This design was run with a modified .lib file in place of the original IHP SG13G2 PDK's. Gate delays, capacitances and power were changed (see the excerpt below), so these are not the results of the original IHP SG13G2. The PDK's .lef, .gds and wire RC files are unchanged.

<file path="src/rtl/fsm_serial_word_tx_if.sv">
// rtl/fsm_serial_word_tx_if.sv - load handshake and serial framing bundle for the word transmitter
interface fsm_serial_word_tx_if #(
    parameter int WIDTH = 5
);
    logic             load_valid;
    logic             load_ready;
    logic [WIDTH-1:0] load_data;
    logic             data_out;
    logic             bit_valid;
    logic             frame_start;
    logic             frame_end;
    logic             prefix_div3;
    logic             frame_div3;
    logic             busy;

    // master is the word source / stream observer, slave is the transmitter
    modport master (
        output load_valid, load_data,
        input  load_ready, data_out, bit_valid, frame_start, frame_end,
               prefix_div3, frame_div3, busy
    );

    modport slave (
        input  load_valid, load_data,
        output load_ready, data_out, bit_valid, frame_start, frame_end,
               prefix_div3, frame_div3, busy
    );
endinterface

</file>
<file path="src/rtl/fsm_serial_word_tx.sv">
// rtl/fsm_serial_word_tx.sv - MSB-first serial word transmitter with running mod-3 divisibility flag
module fsm_serial_word_tx #(
    parameter int WIDTH = 5,
    parameter int GAP   = 0
) (
    input  logic                clk,
    input  logic                reset,
    fsm_serial_word_tx_if.slave bus
);
    localparam int CW = $clog2(WIDTH);
    localparam logic [1:0]    S_IDLE   = 2'd0;
    localparam logic [1:0]    S_SHIFT  = 2'd1;
    localparam logic [1:0]    S_GAP    = 2'd2;
    localparam logic [CW-1:0] CNT_LAST = CW'(WIDTH - 1);
    localparam logic [3:0]    GAP_LOAD = 4'((GAP > 0) ? GAP - 1 : 0);

    logic [1:0]       state_q, state_d;
    logic [WIDTH-1:0] shreg_q, shreg_d;
    logic [CW-1:0]    cnt_q, cnt_d;
    logic [1:0]       res_q, res_d;
    logic [3:0]       gap_q, gap_d;
    logic             fdiv_q, fdiv_d;

    logic       shifting;
    logic       cur_bit;
    logic       frame_end;
    logic       prefix;
    logic       handshake;
    logic [1:0] res_next;

    assign shifting  = (state_q == S_SHIFT);
    assign cur_bit   = shreg_q[WIDTH-1];
    assign frame_end = shifting & (cnt_q == '0);

    // residue of (2*r + bit) mod 3, kept within 0..2
    always_comb begin
        res_next = 2'd0;
        case (res_q)
            2'd0:    res_next = cur_bit ? 2'd1 : 2'd0;
            2'd1:    res_next = cur_bit ? 2'd0 : 2'd2;
            2'd2:    res_next = cur_bit ? 2'd2 : 2'd1;
            default: res_next = 2'd0;
        endcase
    end

    assign prefix = shifting & (res_next == 2'd0);

    // with no gap the next word may be accepted during the last bit
    assign bus.load_ready  = reset & ((state_q == S_IDLE) | ((GAP == 0) & frame_end));
    assign handshake       = bus.load_valid & bus.load_ready;

    assign bus.data_out    = shifting & cur_bit;
    assign bus.bit_valid   = shifting;
    assign bus.frame_start = shifting & (cnt_q == CNT_LAST);
    assign bus.frame_end   = frame_end;
    assign bus.prefix_div3 = prefix;
    assign bus.frame_div3  = fdiv_q;
    assign bus.busy        = (state_q == S_SHIFT) | (state_q == S_GAP);

    always_comb begin
        state_d = state_q;
        shreg_d = shreg_q;
        cnt_d   = cnt_q;
        res_d   = res_q;
        gap_d   = gap_q;
        fdiv_d  = fdiv_q;
        case (state_q)
            S_IDLE: ;
            S_SHIFT: begin
                shreg_d = shreg_q << 1;
                cnt_d   = cnt_q - CW'(1);
                res_d   = res_next;
                if (frame_end) begin
                    fdiv_d  = prefix;
                    state_d = (GAP > 0) ? S_GAP : S_IDLE;
                    gap_d   = GAP_LOAD;
                end
            end
            S_GAP: begin
                if (gap_q == 4'd0) begin
                    state_d = S_IDLE;
                end else begin
                    gap_d = gap_q - 4'd1;
                end
            end
            default: state_d = S_IDLE;
        endcase
        if (handshake) begin
            shreg_d = bus.load_data;
            cnt_d   = CNT_LAST;
            res_d   = 2'd0;
            state_d = S_SHIFT;
        end
    end

    always_ff @(posedge clk or negedge reset) begin
        if (!reset) begin
            state_q <= S_IDLE;
            shreg_q <= '0;
            cnt_q   <= '0;
            res_q   <= 2'd0;
            gap_q   <= 4'd0;
            fdiv_q  <= 1'b0;
        end else begin
            state_q <= state_d;
            shreg_q <= shreg_d;
            cnt_q   <= cnt_d;
            res_q   <= res_d;
            gap_q   <= gap_d;
            fdiv_q  <= fdiv_d;
        end
    end
endmodule

</file>
<file path="src/flat_wrapper.sv">
// flat-port wrapper written by rule: the top's interface ports become plain ports
module fsm_serial_word_tx_flat 
#(
    parameter int WIDTH = 5,
    parameter int GAP   = 0
)
  (clk, reset, bus_load_valid, bus_load_data, bus_load_ready, bus_data_out, bus_bit_valid, bus_frame_start, bus_frame_end, bus_prefix_div3, bus_frame_div3, bus_busy);
  fsm_serial_word_tx_if #(.WIDTH(WIDTH)) bus_i ();
  input  logic clk;
  input  logic reset;
  input wire logic [$bits(bus_i.load_valid)-1:0] bus_load_valid;
  input wire logic [$bits(bus_i.load_data)-1:0] bus_load_data;
  output wire logic [$bits(bus_i.load_ready)-1:0] bus_load_ready;
  output wire logic [$bits(bus_i.data_out)-1:0] bus_data_out;
  output wire logic [$bits(bus_i.bit_valid)-1:0] bus_bit_valid;
  output wire logic [$bits(bus_i.frame_start)-1:0] bus_frame_start;
  output wire logic [$bits(bus_i.frame_end)-1:0] bus_frame_end;
  output wire logic [$bits(bus_i.prefix_div3)-1:0] bus_prefix_div3;
  output wire logic [$bits(bus_i.frame_div3)-1:0] bus_frame_div3;
  output wire logic [$bits(bus_i.busy)-1:0] bus_busy;
  assign bus_i.load_valid = bus_load_valid;
  assign bus_i.load_data = bus_load_data;
  assign bus_load_ready = bus_i.load_ready;
  assign bus_data_out = bus_i.data_out;
  assign bus_bit_valid = bus_i.bit_valid;
  assign bus_frame_start = bus_i.frame_start;
  assign bus_frame_end = bus_i.frame_end;
  assign bus_prefix_div3 = bus_i.prefix_div3;
  assign bus_frame_div3 = bus_i.frame_div3;
  assign bus_busy = bus_i.busy;
  fsm_serial_word_tx #(.WIDTH(WIDTH), .GAP(GAP)) u_core (.clk(clk), .reset(reset), .bus(bus_i));
endmodule
</file>
<file path="config.mk">
export PLATFORM = ihp-sg13g2
export DESIGN_NAME = fsm_serial_word_tx_flat
export DESIGN_NICKNAME = d
export VERILOG_FILES = /design/src/rtl/fsm_serial_word_tx_if.sv /design/src/rtl/fsm_serial_word_tx.sv /design/src/flat_wrapper.sv
export SDC_FILE = /design/constraint.sdc
export NUM_CORES = 1
export LEC_CHECK = 0
export CORE_AREA = 25 25 88 91
export CTS_BUF_LIST = sg13g2_buf_8 sg13g2_buf_16
export DETAILED_ROUTE_END_ITERATION = 10
export DIE_AREA = 0 0 113 116
export DONT_BUFFER_PORTS = 1
export GPL_ROUTABILITY_DRIVEN = 1
export LIB_FILES = /design/modified/sg13g2_stdcell_typ_1p20V_25C.lib
export PLACE_DENSITY_LB_ADDON = 0.15
export SYNTH_ARGS = -nofsm -noshare
export SYNTH_HDL_FRONTEND = slang
export SYNTH_SLANG_ARGS = --single-unit
</file>
<file path="constraint.sdc">
create_clock -name clk -period 0.8 [get_ports clk]
set_input_delay 0 -clock clk [delete_from_list [all_inputs] [get_ports clk]]
set_output_delay 0 -clock clk [all_outputs]
set_load 0.02 [all_outputs]
</file>
<file path="ihp-sg13g2_excerpts/config.mk">
# Some lines of ihp-sg13g2/config.mk
# The design's config.mk overrides what is set with ?=.
export DONT_USE_CELLS += \
sg13g2_lgcp_1 \
sg13g2_sighold \
sg13g2_slgcp_1 \
sg13g2_dfrbp_2
export CORE_MARGIN ?= 17.5
export PLACE_DENSITY ?= 0.65
export MIN_ROUTING_LAYER    ?= Metal2
export MAX_ROUTING_LAYER    ?= Metal5
</file>
<file path="ihp-sg13g2_excerpts/tech.lef">
# Some lines of ihp-sg13g2/lef/sg13g2_tech.lef
LAYER Metal2
  TYPE ROUTING ;
  DIRECTION VERTICAL ;
  PITCH 0.48 ;
  WIDTH 0.20 ;
END Metal2
LAYER Metal3
  TYPE ROUTING ;
  DIRECTION HORIZONTAL ;
  PITCH 0.42 ;
  WIDTH 0.20 ;
END Metal3
LAYER Metal4
  TYPE ROUTING ;
  DIRECTION VERTICAL ;
  PITCH 0.48 ;
  WIDTH 0.20 ;
END Metal4
LAYER Metal5
  TYPE ROUTING ;
  DIRECTION HORIZONTAL ;
  PITCH 0.42 ;
  WIDTH 0.20 ;
END Metal5
# Some lines of ihp-sg13g2/lef/sg13g2_stdcell.lef
SITE CoreSite
  CLASS CORE ;
  SIZE 0.48 BY 3.78 ;
END CoreSite
</file>
<file path="ihp-sg13g2_excerpts/setRC.tcl">
# Some lines of ihp-sg13g2/setRC.tcl
# kohm/um and pF/um, for estimates until the routed wires are extracted.
set_layer_rc -layer Metal2 -resistance 2.53519E-03 -capacitance 1.69121E-04
set_layer_rc -layer Metal3 -resistance 1.54329E-03 -capacitance 1.82832E-04
set_layer_rc -layer Metal4 -resistance 6.31424E-04 -capacitance 1.66454E-04
set_layer_rc -layer Metal5 -resistance 6.84051E-04 -capacitance 8.57431E-05
set_wire_rc -signal -resistance 2.07259E-03 -capacitance 1.73072E-04
set_wire_rc -clock -resistance 2.48603E-03 -capacitance 1.44812E-04
</file>
<file path="ihp-sg13g2_excerpts/modified/cells.lib">
/* Modified .lib (not the original IHP SG13G2 values) */
/* Excerpt of the modified library that the flow read. It holds, for a selection of cell families,
   the type with the most total area after synthesis of run 1. It also covers part of the worst
   setup path after layout of run 1. Some of that path's arcs have their delay table, with only the
   index points near the path's slews and loads. Of an arc's conditions, only those that set its
   delay on the path are kept. The other tables are samples, cut to their first index points.
   Everything else is left out. */
/* /design/modified/sg13g2_stdcell_typ_1p20V_25C.lib (modified) */
library (sg13g2_stdcell_typ_1p20V_25C) {
  delay_model : table_lookup;
  capacitive_load_unit (1,pf);
  leakage_power_unit : "1pW";
  time_unit : "1ns";
  voltage_unit : "1V";
  nom_voltage : 1.2;
  power_lut_template (POWER_7x7ds1) {
    variable_1 : input_transition_time;
    variable_2 : total_output_net_capacitance;
  }
  lu_table_template (TIMING_DELAY_7x7ds1) {
    variable_1 : input_net_transition;
    variable_2 : total_output_net_capacitance;
  }
  power_lut_template (passive_POWER_7x1ds1) {
    variable_1 : input_transition_time;
  }
  cell (sg13g2_a21oi_1) {
    area : 9.072;
    pin (Y) {
      direction : "output";
      function : "!((A1*A2)+B1)";
      max_capacitance : 0.3;
      timing () {
        related_pin : "B1";
        timing_sense : negative_unate;
        timing_type : combinational;
        when : "(A1 * !A2)";
        cell_fall (TIMING_DELAY_7x7ds1) {
          index_1 ("0.0186, 0.0966, 0.174");
          index_2 ("0.001, 0.0234");
          values ( \
            "0.0166958, 0.0557648", \
            "0.0330364, 0.0903923", \
            "0.0417318, 0.116264" \
          );
        }
      }
    }
    pin (A1) {
      direction : "input";
      capacitance : 0.00235086;
    }
    pin (A2) {
      direction : "input";
      capacitance : 0.0023786;
    }
    pin (B1) {
      direction : "input";
      capacitance : 0.00224507;
    }
  }
  cell (sg13g2_a221oi_1) {
    area : 14.5152;
    cell_leakage_power : 197.32;
    pin (Y) {
      direction : "output";
      function : "!((A1*A2)+(B1*B2)+C1)";
      max_capacitance : 0.3;
      internal_power () {
        related_pin : "C1";
        rise_power (POWER_7x7ds1) {
          index_1 ("0.0186, 0.0966");
          index_2 ("0.001, 0.0234, 0.039");
          values ( \
            "0.0030732, 0.00333087, 0.00333172", \
            "0.00295504, 0.00313379, 0.00316231" \
          );
        }
      }
    }
    pin (A1) {
      direction : "input";
      capacitance : 0.00231391;
    }
    pin (A2) {
      direction : "input";
      capacitance : 0.00234193;
    }
    pin (B1) {
      direction : "input";
      capacitance : 0.00228113;
    }
    pin (B2) {
      direction : "input";
      capacitance : 0.00235606;
    }
    pin (C1) {
      direction : "input";
      capacitance : 0.0022276;
    }
  }
  cell (sg13g2_and2_1) {
    area : 9.072;
    cell_leakage_power : 159.628;
    pin (X) {
      direction : "output";
      function : "(A*B)";
      max_capacitance : 0.3;
      timing () {
        related_pin : "A";
        timing_sense : positive_unate;
        timing_type : combinational;
        cell_rise (TIMING_DELAY_7x7ds1) {
          index_1 ("0.0186, 0.0966, 0.174");
          index_2 ("0.001, 0.0234");
          values ( \
            "0.0676235, 0.137784", \
            "0.100457, 0.17161", \
            "0.122003, 0.193999" \
          );
        }
      }
    }
    pin (A) {
      direction : "input";
      capacitance : 0.00185607;
    }
    pin (B) {
      direction : "input";
      capacitance : 0.00185137;
    }
  }
  cell (sg13g2_buf_1) {
    area : 7.2576;
    cell_leakage_power : 103.698;
    pin (X) {
      direction : "output";
      function : "A";
      max_capacitance : 0.3;
      timing () {
        related_pin : "A";
        timing_sense : positive_unate;
        timing_type : combinational;
        cell_fall (TIMING_DELAY_7x7ds1) {
          index_1 ("0.0186, 0.0966");
          index_2 ("0.001, 0.0234");
          values ( \
            "0.0411047, 0.084155", \
            "0.0666754, 0.110866" \
          );
        }
      }
    }
    pin (A) {
      direction : "input";
      capacitance : 0.00205968;
    }
  }
  cell (sg13g2_dfrbpq_1) {
    area : 48.9888;
    cell_leakage_power : 444.149;
    pin (Q) {
      direction : "output";
      function : "IQ";
      max_capacitance : 0.3;
    }
    pin (CLK) {
      direction : "input";
      capacitance : 0.00301895;
      internal_power () {
        rise_power (passive_POWER_7x1ds1) {
          index_1 ("0.0186, 0.0966, 0.174");
          values ( \
            "0.0122619, 0.0118332, 0.0118625" \
          );
        }
      }
    }
    pin (D) {
      direction : "input";
      capacitance : 0.00154739;
    }
    pin (RESET_B) {
      direction : "input";
      capacitance : 0.00554446;
    }
    ff (IQ,IQN) {
      clear : "RESET_B'";
      clocked_on : "CLK";
      next_state : "D";
    }
  }
  cell (sg13g2_dfrbpq_2) {
    area : 50.8032;
    pin (Q) {
      direction : "output";
      function : "IQ";
      max_capacitance : 0.6;
      timing () {
        related_pin : "CLK";
        timing_sense : non_unate;
        timing_type : rising_edge;
        cell_fall (TIMING_DELAY_7x7ds1) {
          index_1 ("0.0186, 0.0966");
          index_2 ("0.001, 0.0468");
          values ( \
            "0.18014, 0.247503", \
            "0.220723, 0.288008" \
          );
        }
      }
    }
    pin (CLK) {
      direction : "input";
      capacitance : 0.00302918;
    }
    pin (D) {
      direction : "input";
      capacitance : 0.00155138;
    }
    pin (RESET_B) {
      direction : "input";
      capacitance : 0.00559248;
    }
    ff (IQ,IQN) {
      clear : "RESET_B'";
      clocked_on : "CLK";
      next_state : "D";
    }
  }
  cell (sg13g2_inv_1) {
    area : 5.4432;
    cell_leakage_power : 73.7137;
    pin (Y) {
      direction : "output";
      function : "!(A)";
      max_capacitance : 0.3;
      timing () {
        related_pin : "A";
        timing_sense : negative_unate;
        timing_type : combinational;
        cell_rise (TIMING_DELAY_7x7ds1) {
          index_1 ("0.0186, 0.0966, 0.174");
          index_2 ("0.001, 0.0234, 0.039");
          values ( \
            "0.0160405, 0.0662196, 0.0999469", \
            "0.0310701, 0.0993556, 0.134427", \
            "0.0385783, 0.125603, 0.164765" \
          );
        }
      }
    }
    pin (A) {
      direction : "input";
      capacitance : 0.00278143;
    }
  }
  cell (sg13g2_mux2_1) {
    area : 18.144;
    cell_leakage_power : 182.291;
    pin (X) {
      direction : "output";
      function : "(!S*A0)+(S*A1)";
      max_capacitance : 0.3;
      timing () {
        related_pin : "A0";
        timing_sense : positive_unate;
        timing_type : combinational;
        cell_rise (TIMING_DELAY_7x7ds1) {
          index_1 ("0.0186, 0.0966");
          index_2 ("0.001, 0.0234");
          values ( \
            "0.055989, 0.106037", \
            "0.081157, 0.13144" \
          );
        }
      }
    }
    pin (A0) {
      direction : "input";
      capacitance : 0.00266933;
    }
    pin (A1) {
      direction : "input";
      capacitance : 0.00276923;
    }
    pin (S) {
      direction : "input";
      capacitance : 0.0048483;
    }
  }
  cell (sg13g2_nand2_1) {
    area : 7.2576;
    cell_leakage_power : 104.807;
    pin (Y) {
      direction : "output";
      function : "!(A*B)";
      max_capacitance : 0.3;
      timing () {
        related_pin : "A";
        timing_sense : negative_unate;
        timing_type : combinational;
        cell_rise (TIMING_DELAY_7x7ds1) {
          index_1 ("0.0186, 0.0966, 0.174");
          index_2 ("0.001, 0.0234, 0.039");
          values ( \
            "0.0313508, 0.119867, 0.179532", \
            "0.0603137, 0.178728, 0.240522", \
            "0.0747674, 0.225365, 0.294539" \
          );
        }
      }
    }
    pin (A) {
      direction : "input";
      capacitance : 0.00202015;
    }
    pin (B) {
      direction : "input";
      capacitance : 0.00208468;
    }
  }
  cell (sg13g2_nor2_1) {
    area : 7.2576;
    cell_leakage_power : 80.4358;
    pin (Y) {
      direction : "output";
      function : "!(A+B)";
      max_capacitance : 0.3;
      timing () {
        related_pin : "A";
        timing_sense : negative_unate;
        timing_type : combinational;
        cell_rise (TIMING_DELAY_7x7ds1) {
          index_1 ("0.0186, 0.0966, 0.174");
          index_2 ("0.001, 0.0234");
          values ( \
            "0.050757, 0.20923", \
            "0.0793888, 0.246888", \
            "0.0949463, 0.279747" \
          );
        }
      }
      internal_power () {
        related_pin : "B";
        rise_power (POWER_7x7ds1) {
          index_1 ("0.0186, 0.0966");
          index_2 ("0.001, 0.0234, 0.039");
          values ( \
            "0.00206115, 0.00244667, 0.00244898", \
            "0.00198418, 0.00221294, 0.00224572" \
          );
        }
      }
    }
    pin (A) {
      direction : "input";
      capacitance : 0.00276702;
    }
    pin (B) {
      direction : "input";
      capacitance : 0.00265634;
    }
  }
  cell (sg13g2_o21ai_1) {
    area : 9.072;
    cell_leakage_power : 93.7136;
    pin (Y) {
      direction : "output";
      function : "!((A1+A2)*B1)";
      max_capacitance : 0.3;
      timing () {
        related_pin : "A1";
        timing_sense : negative_unate;
        timing_type : combinational;
        cell_rise (TIMING_DELAY_7x7ds1) {
          index_1 ("0.0186, 0.0966, 0.174");
          index_2 ("0.001, 0.0234, 0.039");
          values ( \
            "0.0541416, 0.181138, 0.268097", \
            "0.0772321, 0.207386, 0.294574", \
            "0.092246, 0.22985, 0.317357" \
          );
        }
      }
    }
    pin (A1) {
      direction : "input";
      capacitance : 0.0028321;
    }
    pin (A2) {
      direction : "input";
      capacitance : 0.0028061;
    }
    pin (B1) {
      direction : "input";
      capacitance : 0.00269609;
    }
  }
  cell (sg13g2_or3_2) {
    area : 14.5152;
    cell_leakage_power : 255.577;
    pin (X) {
      direction : "output";
      function : "(A+B+C)";
      max_capacitance : 0.6;
      timing () {
        related_pin : "A";
        timing_sense : positive_unate;
        timing_type : combinational;
        cell_fall (TIMING_DELAY_7x7ds1) {
          index_1 ("0.0186, 0.0966, 0.174");
          index_2 ("0.001, 0.0468, 0.078");
          values ( \
            "0.177134, 0.273295, 0.316669", \
            "0.206046, 0.302832, 0.346206", \
            "0.22759, 0.324731, 0.368154" \
          );
        }
      }
    }
    pin (A) {
      direction : "input";
      capacitance : 0.00271497;
    }
    pin (B) {
      direction : "input";
      capacitance : 0.00264762;
    }
    pin (C) {
      direction : "input";
      capacitance : 0.00251655;
    }
  }
  cell (sg13g2_xor2_1) {
    area : 14.5152;
    cell_leakage_power : 214.388;
    pin (X) {
      direction : "output";
      function : "(A^B)";
      max_capacitance : 0.3;
      timing () {
        related_pin : "A";
        timing_sense : non_unate;
        timing_type : combinational;
        cell_rise (TIMING_DELAY_7x7ds1) {
          index_1 ("0.0186, 0.0966");
          index_2 ("0.001, 0.0234");
          values ( \
            "0.0751695, 0.244054", \
            "0.111795, 0.286422" \
          );
        }
      }
    }
    pin (A) {
      direction : "input";
      capacitance : 0.00505584;
    }
    pin (B) {
      direction : "input";
      capacitance : 0.00451934;
    }
  }
}
</file>
(results with the modified .lib)
The excerpt's cells in the synthesized netlist of run 1
{ "synth_cells_by_type": {"columns": ["cell", "n", "total_area_um2"], "rows": [
  ["dfrbpq_1", 12, 587.9],
  ["nor2_1", 10, 72.6],
  ["a221oi_1", 4, 58.1],
  ["nand2_1", 6, 43.5],
  ["and2_1", 4, 36.3],
  ["mux2_1", 2, 36.3],
  ["xor2_1", 2, 29.0],
  ["a21oi_1", 3, 27.2],
  ["inv_1", 5, 27.2],
  ["o21ai_1", 3, 27.2],
  ["buf_1", 2, 14.5],
  ["or3_2", 1, 14.5],
  ["other types (9)", 15, 183.3],
  ["all cells", 69, 1157.6]
]} }

Worst setup path after layout of run 1, arc by arc
Extracted parasitics: loads include the wires, and delays are computed at the effective capacitance, not at the whole load.
{ "layout_launch": {"kind": "flip-flop to flip-flop", "launch_clk_at_ns": 0.0952} }
{ "layout_path_arcs": {"columns": ["cell", "arc", "edge_in_out", "wire_delay_in_ns", "in_slew_ns", "fanout", "load_pF", "cell_delay_ns"], "rows": [
  ["dfrbpq_2", "CLK->Q", "rise->fall", 0.0000, 0.0213, 3, 0.0153, 0.2024],
  ["or3_2", "A->X", "fall->fall", 0.0003, 0.0393, 2, 0.0065, 0.1964],
  ["buf_1", "A->X", "fall->fall", 0.0001, 0.0486, 1, 0.0062, 0.0610],
  ["a21oi_2", "A1->Y", "fall->rise", 0.0001, 0.0228, 1, 0.0114, 0.0561],
  ["buf_8", "A->X", "rise->rise", 0.0002, 0.0590, 8, 0.0368, 0.0697],
  ["buf_1", "A->X", "rise->rise", 0.0004, 0.0252, 1, 0.0034, 0.0464],
  ["a21oi_1", "B1->Y", "rise->fall", 0.0000, 0.0186, 1, 0.0035, 0.0210]
]} }
{ "layout_path_end": {"arrival_ns": 0.7492, "required_ns": 0.7682, "path_slack_ns": 0.0190} }

(results with the modified .lib)
==> out/metrics.yaml, run 1 <==
detailed_routing:
  wl_per_cell_um: 24.9
  route.detailed.drc: 0
  wl_um: 2290
  dr_wl_metal3_um: 1110
  drt-initial-drc-count: 29
  firstDrtPassIters: 3
  metal4_length_um: 3
  viasPerCell: 5.80
  drt-metal2-wl_um: 1170
  ant_nets: 0
  num_vias: 534
timing:
  drv_slew: 0
  clock_skew_ps: 0.606
  setup_viol: 0
  rsz0062_at_grt: "yes"
  max_freq_mhz: 1280
  post-route-period-util_pct: 97.6
  worst_slack_ps: 19.0
  drv_fanout: 0
  tightest_slew_ps: 142
  slew_headroom_pct: 94.3
  final_hold_viol_count: 0
  period_needed_ps: 781
layout:
  fillers: 273
  num_antenna_cells: 0
  area_growth_pct: 23.5
  drive_above_1_share_pct: 18.5
  nNetsFinal: 102
  multiInputGateArea_um2: 530
  postLayoutCoreUtil_pct: 35.7
  register_area_um2: 593
synthesis:
  ys_warn_count: 1
  seq_area_frac_synth_pct: 50.8
  syn_area_mm2: 0.00116
  yosys.area.top_type: "dfrbpq_1"
  ys.flop_type: "dfrbpq_1"
  ys_ff_latch: 12
  yosys.area.top_type_share_pct: 50.8
  yosys.cell_types.count: 21
  synth_commonest_cells: "12 x dfrbpq_1, 10 x nor2_1, 6 x nand2_1"
  synth.most_common_cell: "dfrbpq_1"
  synthTopCellsByArea: "dfrbpq_1 51%, nor2_1 6.3%, a221oi_1 5.0%"
  synthesis.nets: 77
  post_synth_inst_count: 69
  avgSynthCellArea_um2: 16.8
pwr:
  leakage_uw: 0.185
  powerDensity_mw_per_mm2: 1870
  vdd.ir_drop.worst_uv: 13200
cts:
  clockRootBuffer: "buf_8"
  clock-sinks: 12
  cts_buffer_depth: 2
  cts_tree: "done"
  clk_latency_ps: 100
  clkTransAtPathRegs_ps: 20
  cts-buffers-inserted: 3
  cts.htree.levels: 1
die:
  fp-row-count: 17
  core_area_mm2: 0.00401
  start_util_pct: 28.9
  num_tap_cells: 0
  die_w_um: 113
  ios: 16
  die_h_um: 116
  fp.dieArea_mm2: 0.0131
worst_setup_path:
  reg2reg_slack_ps: 20
  crit_fanout: 8
  critPathCaptureType: "flip-flop"
  worstSetupPathType: "reg2reg"
  cp.required_ps: 770
  arrival_ps: 750
  start_kind: "flip-flop"
worst_hold_path:
  hold_class: "in2reg"
placed_design:
  hpwl_um: 1760
  place_ws_ps: 20.9
  io_buffers: 0
  gp_congestion: 0.490
global_route:
  grt_overflow_total: 0
  grt_pass1_vias: 555
  grt_use_total_pct: 2.50
  antenna_found_initial: 0
  grt_max_degree: 16
  grt_pass1_wl_um: 3510
outcome:
  status: "finished clean"
flow_run:
  drv_cap: 0
[cells in the final DEF (no fill, tap or decap), types with 4 or more instances in the layout]
master / netlist / layout
buf_1: 2 / 15
dfrbpq_1: 12 / 9
buf_8: 0 / 4
nor3_1: 4 / 4
a221oi_1: 4 / 4
inv_1: 5 / 5
nor2_1: 10 / 10
nand2_1: 6 / 6
[critical path, cell delays in order (launching register included)]
cell      delay [ps]
dfrbpq_2         200
or3_2            200
buf_1             60
a21oi_2           60
buf_8             70
buf_1             50
a21oi_1           20
[per-stage QoR]
stage / hold WS [ps] / cell area (um^2) / setup TNS (ps) / instances / power [uW]
5_1_grt: 8.38 / 1430 / -75.8 / 92 / 2860
3_5_place_dp: 100 / 1270 / 0 / 84 / 2290
4_1_cts: 0.535 / 1380 / 0 / 89 / 2670
2_1_floorplan: 93.5 / 1160 / -228 / 69 / 2020
3_3_place_gp: 104 / 1270 / 0 / 84 / 2290
6_report: 2.40 / 1430 / 0 / 92 / 2670
[repair_timing]
action | in CTS | in global routing
setup endpoints to repair | 0 | 11
setup buffers | 0 | 2
endpoints found under the hold margin | 2 | 1
resized for setup | 0 | 3
hold buffers | 2 | 1
[path summary, 6_finish.rpt]
kind                                             startpoint                             to  cells after the start
worst min register to register  u_core.res_q[1]$_DFFE_PN0P_    u_core.res_q[1]$_DFFE_PN0P_                      2
worst max register to register  u_core.cnt_q[1]$_DFFE_PN0P_    u_core.res_q[1]$_DFFE_PN0P_                      6
worst max-delay path            u_core.cnt_q[1]$_DFFE_PN0P_    u_core.res_q[1]$_DFFE_PN0P_                      6
worst min-delay path                       bus_load_data[1]  u_core.shreg_q[1]$_DFFE_PN0P_                      2
max in group asynchronous                             reset    u_core.cnt_q[2]$_DFFE_PN0P_                      0
min in group asynchronous                             reset  u_core.shreg_q[1]$_DFFE_PN0P_                      0
[state kept, by name, indices dropped and copies added, names as in the netlist]
name / cells
u_core.res_q: 2
u_core.bus.frame_div3: 1
u_core.cnt_q: 3
u_core.state_q: 1
u_core.shreg_q: 5
[power breakdown]
part | total (uW) | internal (uW) | switching, uW
sequential | 1460 | 1330 | 124
combinational | 850 | 393 | 456
clock | 362 | 216 | 146
[per-layer routing]
metal	up-vias	part of all wire, %	global-route usage (%)
Metal3	2	49	4.79
Metal5	-	0	0
Metal4	0	0.13	0
Metal1	294	-	-
Metal2	238	51	5.24
[layout make-up]
cell class	count	share of cell area, %
Sequential cell	12	41.5
Multi-Input combinational cell	50	37.1
Timing Repair Buffer	22	14.6
Clock buffer	3	4.95
Inverter	5	1.90
[cells by family (layout without fill, tap and decap cells)]
group | count (synthesis) | count (layout) | synth area share, %
simple gates | 33 | 33 | 26.2
compound gates | 12 | 12 | 12.1
flops | 12 | 12 | 50.8
buf+inv | 7 | 30 | 3.61
mux | 3 | 3 | 4.86
xor+xnor | 2 | 2 | 2.51
(Power assumes the default switching activity.)
==> run 2, diff against run 1 <==
Clock period 0.8 ns to 0.91 ns, I/O delays scaled along.
(results with the modified .lib)
==> run 2 against run 1 <==
Routed wire length decreased by 4.7%. Critical endpoint is now u_core.cnt_q[2]$_DFFE_PN0P_. Critical path depth fell by 3. Global-route usage about the same. Critical path type unchanged. Highest routed layer unchanged.
==> out/metrics.yaml, run 2 (synthesis results as in run 1) <==
pwr:
  clkPwrFrac_pct: 14.2
  p_sw_share_pct: 27.7
  vdd.ir_drop.worst_uv: 14300
  power_switching_uw: 633
  p_int_uw: 1650
  leakage_uw: 0.191
  p_comb_share_pct: 28.9
  p_seq_share_pct: 57.0
  powerDensity_mw_per_mm2: 1730
worst_setup_path:
  cp.required_ps: 870
  start_kind: "flip-flop"
  critPathCaptureType: "flip-flop"
  crit_path_top_delay_cell: "dfrbpq_2"
  arrival_ps: 770
  path_buf_inv: 0
  slowest_delay_ps: 210
  crit_fanout: 4
  path_delay_family: "simple AND/OR/NAND/NOR gates"
  path_cells: "nand2b_2 > nor3_2 > nand3b_1"
  worstSetupPathType: "reg2reg"
die:
  die_w_um: 113
  core_area_mm2: 0.00401
  fp.dieArea_mm2: 0.0131
  fp-row-count: 17
  start_util_pct: 28.9
  die_h_um: 116
  ios: 16
  num_tap_cells: 0
cts:
  clk_latency_ps: 100
  cts_buffer_depth: 2
  cts_tree: "done"
  cts.htree.levels: 1
  clock-sinks: 12
  clkTransAtPathRegs_ps: 20
  clockRootBuffer: "buf_8"
  cts-buffers-inserted: 3
layout:
  largest_reg_flops: 5
  area_growth_pct: 14.3
  final_cell_mix: "10 x nor2_1, 10 x dfrbpq_1, 7 x buf_1, 5 x nand2_1, 5 x inv_1"
  num_antenna_cells: 0
  top_register: "u_core.shreg_q"
  postLayoutCoreUtil_pct: 33.0
  top_regs: "u_core.shreg_q (5), u_core.cnt_q (3), u_core.res_q (2)"
  final_area_mm2: 0.00132
  nNetsFinal: 91
  drive_above_1_share_pct: 17.3
  fillers: 277
detailed_routing:
  ant_nets: 0
  dr_wl_metal3_um: 1180
  drt-metal2-wl_um: 998
  viasPerCell: 6.19
  metal4_length_um: 9
  route.detailed.drc: 0
  drt-initial-drc-count: 52
  firstDrtPassIters: 3
  num_vias: 501
  wl_per_cell_um: 27.0
  wl_um: 2180
timing:
  drv_slew: 0
  setup_viol: 0
  drv_fanout: 0
  post-route-period-util_pct: 89.3
  final_hold_viol_count: 0
  period_needed_ps: 812
  slew_headroom_pct: 94.2
  clock_skew_ps: 1.59
  worst_slack_ps: 97.7
  rsz0062_at_grt: "no"
  max_freq_mhz: 1230
  tightest_slew_ps: 147
placed_design:
  io_buffers: 0
  hpwl_um: 1660
  place_ws_ps: 73.5
  placed_cell_area_mm2: 0.00122
  gp_congestion: 0.490
global_route:
  grt_pass1_vias: 575
  grt_overflow_total: 0
  grt_max_degree: 16
  antenna_found_initial: 0
  grt_pass1_wl_um: 3600
  grt_use_total_pct: 2.51
flow_run:
  drv_cap: 0
outcome:
  status: "finished clean"
worst_hold_path:
  hold_class: "in2async"
-- run 2: changes by cell type in the layout (fill, tap and decap cells not counted) --
cell	change
buf_1	-8
and2_1	+1
and2_2	-1
buf_2	-1
buf_8	-1
dfrbpq_1	+1
dfrbpq_2	-1
dlygate4sd3_1	-1
nand2_1	-1
nand2_2	+1
-- run 2: repair_timing --
action	CTS	global route
setup buffers	0	0
endpoints found under the hold margin	2	0
gates resized for setup	0	1
hold buffers	2	0
setup endpoints to repair	0	1
-- run 2: layout make-up --
class	instances	area, um^2	share of cell area (%)
clock buffer	3	70.8	5.35
inverter	5	27.2	2.06
timing repair buffer	11	102	7.68
multi-input combinational	50	532	40.2
sequential	12	591	44.7
-- run 2: path summary, 6_finish.rpt --
path | start | endpoint | slack, ps | cells past startpoint
setup / recovery | u_core.cnt_q[0]$_DFFE_PN0P_ | u_core.cnt_q[2]$_DFFE_PN0P_ | 100 | 3
hold / removal | reset | u_core.cnt_q[1]$_DFFE_PN0P_ | 7 | 0
setup reg to reg | u_core.cnt_q[0]$_DFFE_PN0P_ | u_core.cnt_q[2]$_DFFE_PN0P_ | 100 | 3
hold reg to reg | u_core.res_q[1]$_DFFE_PN0P_ | u_core.res_q[1]$_DFFE_PN0P_ | 320 | 2
max in group asynchronous | reset | u_core.shreg_q[2]$_DFFE_PN0P_ | 880 | 0
min in group clk | bus_load_data[0] | u_core.shreg_q[0]$_DFFE_PN0P_ | 10 | 1
-- run 2: routing by layer --
metal	vias to the layer above	share of wire, %	GRT usage [%]
Metal1	270	-	-
Metal2	225	46	4.92
Metal3	6	54	5.07
Metal4	0	0.41	0
Metal5	-	0	0
-- run 2: power by group through the flow --
| stage | Clock (uW) | Combinational, uW | Sequential [uW] |
|---|---|---|---|
| 3_3_place_gp | 0 | 666 | 1300 |
| 5_1_grt | 339 | 766 | 1330 |
| 6_report | 324 | 659 | 1300 |
| 4_1_cts | 329 | 673 | 1300 |
| 2_1_floorplan | 0 | 493 | 1290 |
| 3_5_place_dp | 0 | 669 | 1300 |
-- run 2: metrics by stage --
stage               total power [uW]  setup TNS, ps  hold slack, ps  std cells
finish                          2280              0            6.98         81
CTS                             2300              0            2.65         81
floorplan                       1780          -9.21            93.5         69
global placement                1970              0            97.2         76
detailed placement              1970              0             101         76
global route                    2430              0            9.72         81
==> run 3, diff against run 2 <==
Settings changed: BUFFER_PORTS_ARGS set to -buffer_cell sg13g2_buf_2, DONT_BUFFER_PORTS 1 to unset, REMOVE_ABC_BUFFERS set to 1, SLEW_MARGIN set to 20.
(results with the modified .lib)
==> run 3 against run 2 <==
Routed wire length is 0.27% higher. Setup slack worse by 13 ps. Total power is 2.2% higher. Utilization is 2.0 points higher.
==> out/metrics.yaml, run 3 (synthesis results as in run 1) <==
detailed_routing:
  wl_um: 2190
  num_vias: 526
  ant_nets: 0
  route.detailed.drc: 0
  drt-metal2-wl_um: 1050
  firstDrtPassIters: 4
  viasPerCell: 5.72
  drt-initial-drc-count: 27
  wl_per_cell_um: 23.8
  dr_wl_metal3_um: 1120
  metal4_length_um: 15
cts:
  clock-sinks: 12
  cts_tree: "done"
  clockRootBuffer: "buf_8"
  hold_buffers: 0
  ctsResizeCount: 0
  cts_setup_buffers: 0
  cts-buffers-inserted: 3
  clkTransAtPathRegs_ps: 20
  clk_latency_ps: 100
  cts.htree.levels: 1
  cts_buffer_depth: 2
timing:
  period_needed_ps: 825
  final_hold_viol_count: 0
  tightest_slew_ps: 198
  max_freq_mhz: 1210
  drv_fanout: 0
  clock_skew_ps: 0.914
  post-route-period-util_pct: 90.7
  rsz0062_at_grt: "no"
  setup_viol: 0
  hold_ws_ps: 47.2
  drv_slew: 0
  slew_headroom_pct: 92.1
placed_design:
  hpwl_um: 1790
  gp_congestion: 0.493
  io_buffers: 15
  placed_cell_area_mm2: 0.00133
worst_setup_path:
  critPathCaptureType: "flip-flop"
  reg2reg_slack_ps: 80
  r2r_cells: 3
  arrival_ps: 780
  worstSetupPathType: "reg2reg"
  regToRegEndpoint: "u_core.shreg_q[2]$_DFFE_PN0P_"
  crit_fanout: 4
  start_kind: "flip-flop"
  timing.rr.start: "u_core.cnt_q[0]$_DFFE_PN0P_"
  cp.required_ps: 860
pwr:
  p_int_uw: 1690
  powerDensity_mw_per_mm2: 1660
  power_switching_uw: 643
  total_power_uw: 2330
  p_comb_share_pct: 32.4
  p_sw_share_pct: 27.6
  p_seq_share_pct: 54.0
  leakage_uw: 0.187
  vdd.ir_drop.worst_uv: 7730
  clkPwrFrac_pct: 13.7
layout:
  largest_reg_flops: 5
  drive_above_1_share_pct: 27.2
  final_area_mm2: 0.00140
  top_register: "u_core.shreg_q"
  top_regs: "u_core.shreg_q (5), u_core.cnt_q (3), u_core.res_q (2)"
  nNetsFinal: 102
  final_common_cell: "buf_2"
  final_cell_mix: "16 x buf_2, 12 x dfrbpq_1, 10 x nor2_1, 6 x nand2_1, 6 x buf_1"
  num_antenna_cells: 0
  area_growth_pct: 21.2
worst_hold_path:
  min_to: "u_core.shreg_q[3]$_DFFE_PN0P_"
  holdPathStages: 3
  hold_class: "in2reg"
  hp-start: "bus_load_data[3]"
die:
  fp.dieArea_mm2: 0.0131
  die_w_um: 113
  die_h_um: 116
  num_tap_cells: 0
  fp-row-count: 17
  core_area_mm2: 0.00401
  ios: 16
  start_util_pct: 28.9
global_route:
  grt_pass1_wl_um: 3610
  grt_use_total_pct: 2.56
  grt_pass1_vias: 582
  grt_max_degree: 9
  grt_overflow_total: 0
  antenna_found_initial: 0
outcome:
  status: "finished clean"
flow_run:
  drv_cap: 0
## run 3: worst max-delay path by stage
stage | cells past startpoint | start | slack, ps | end
floorplan | 3 | u_core.state_q[0]$_DFFE_PN0P_ | -230 | u_core.cnt_q[2]$_DFFE_PN0P_
global placement | 3 | u_core.cnt_q[0]$_DFFE_PN0P_ | 110 | u_core.shreg_q[3]$_DFFE_PN0P_
detailed placement | 3 | u_core.cnt_q[0]$_DFFE_PN0P_ | 90 | u_core.cnt_q[2]$_DFFE_PN0P_
CTS | 3 | u_core.cnt_q[0]$_DFFE_PN0P_ | 80 | u_core.shreg_q[2]$_DFFE_PN0P_
global route | 3 | u_core.cnt_q[0]$_DFFE_PN0P_ | 6 | u_core.shreg_q[2]$_DFFE_PN0P_
finish | 3 | u_core.cnt_q[0]$_DFFE_PN0P_ | 80 | u_core.shreg_q[2]$_DFFE_PN0P_
## run 3: stage by stage
step	setup slack [ps]	utilization (%)	instances	setup TNS (ps)
after global placement	107	33.2	89	0
after global routing	5.71	35.0	92	0
after floorplan	-229	-	67	-498
after CTS	76.5	35.0	92	0
after detailed placement	85.3	33.2	89	0
final	84.8	35.0	92	0
## run 3: cell type report
type / count / area (um^2)
fillers: 273 / 2610
inverters: 5 / 27.2
clock buffers: 3 / 70.8
flip-flops and latches: 12 / 588
multi-input cells: 50 / 528
repair buffers: 22 / 189
## run 3: layer usage
metal / vias up / track usage, % / part of all wire (%)
Metal1: 292 / - / -
Metal2: 232 / 5.49 / 48
Metal3: 2 / 4.79 / 51
Metal4: 0 / 0 / 0.69
Metal5: - / 0 / 0
## run 3: power by group through the flow
stage,Sequential (uW),Clock (uW),Combinational (uW)
global route,1280,343,865
floorplan,1310,0,453
detailed placement,1260,0,779
CTS,1260,327,780
global placement,1270,0,772
finish,1260,319,756
## run 3: critical path: stages, from the launching register on
cell and delay (ps):
dfrbpq_1 200, nor3_2 150, nand2_1 200, a221oi_1 130
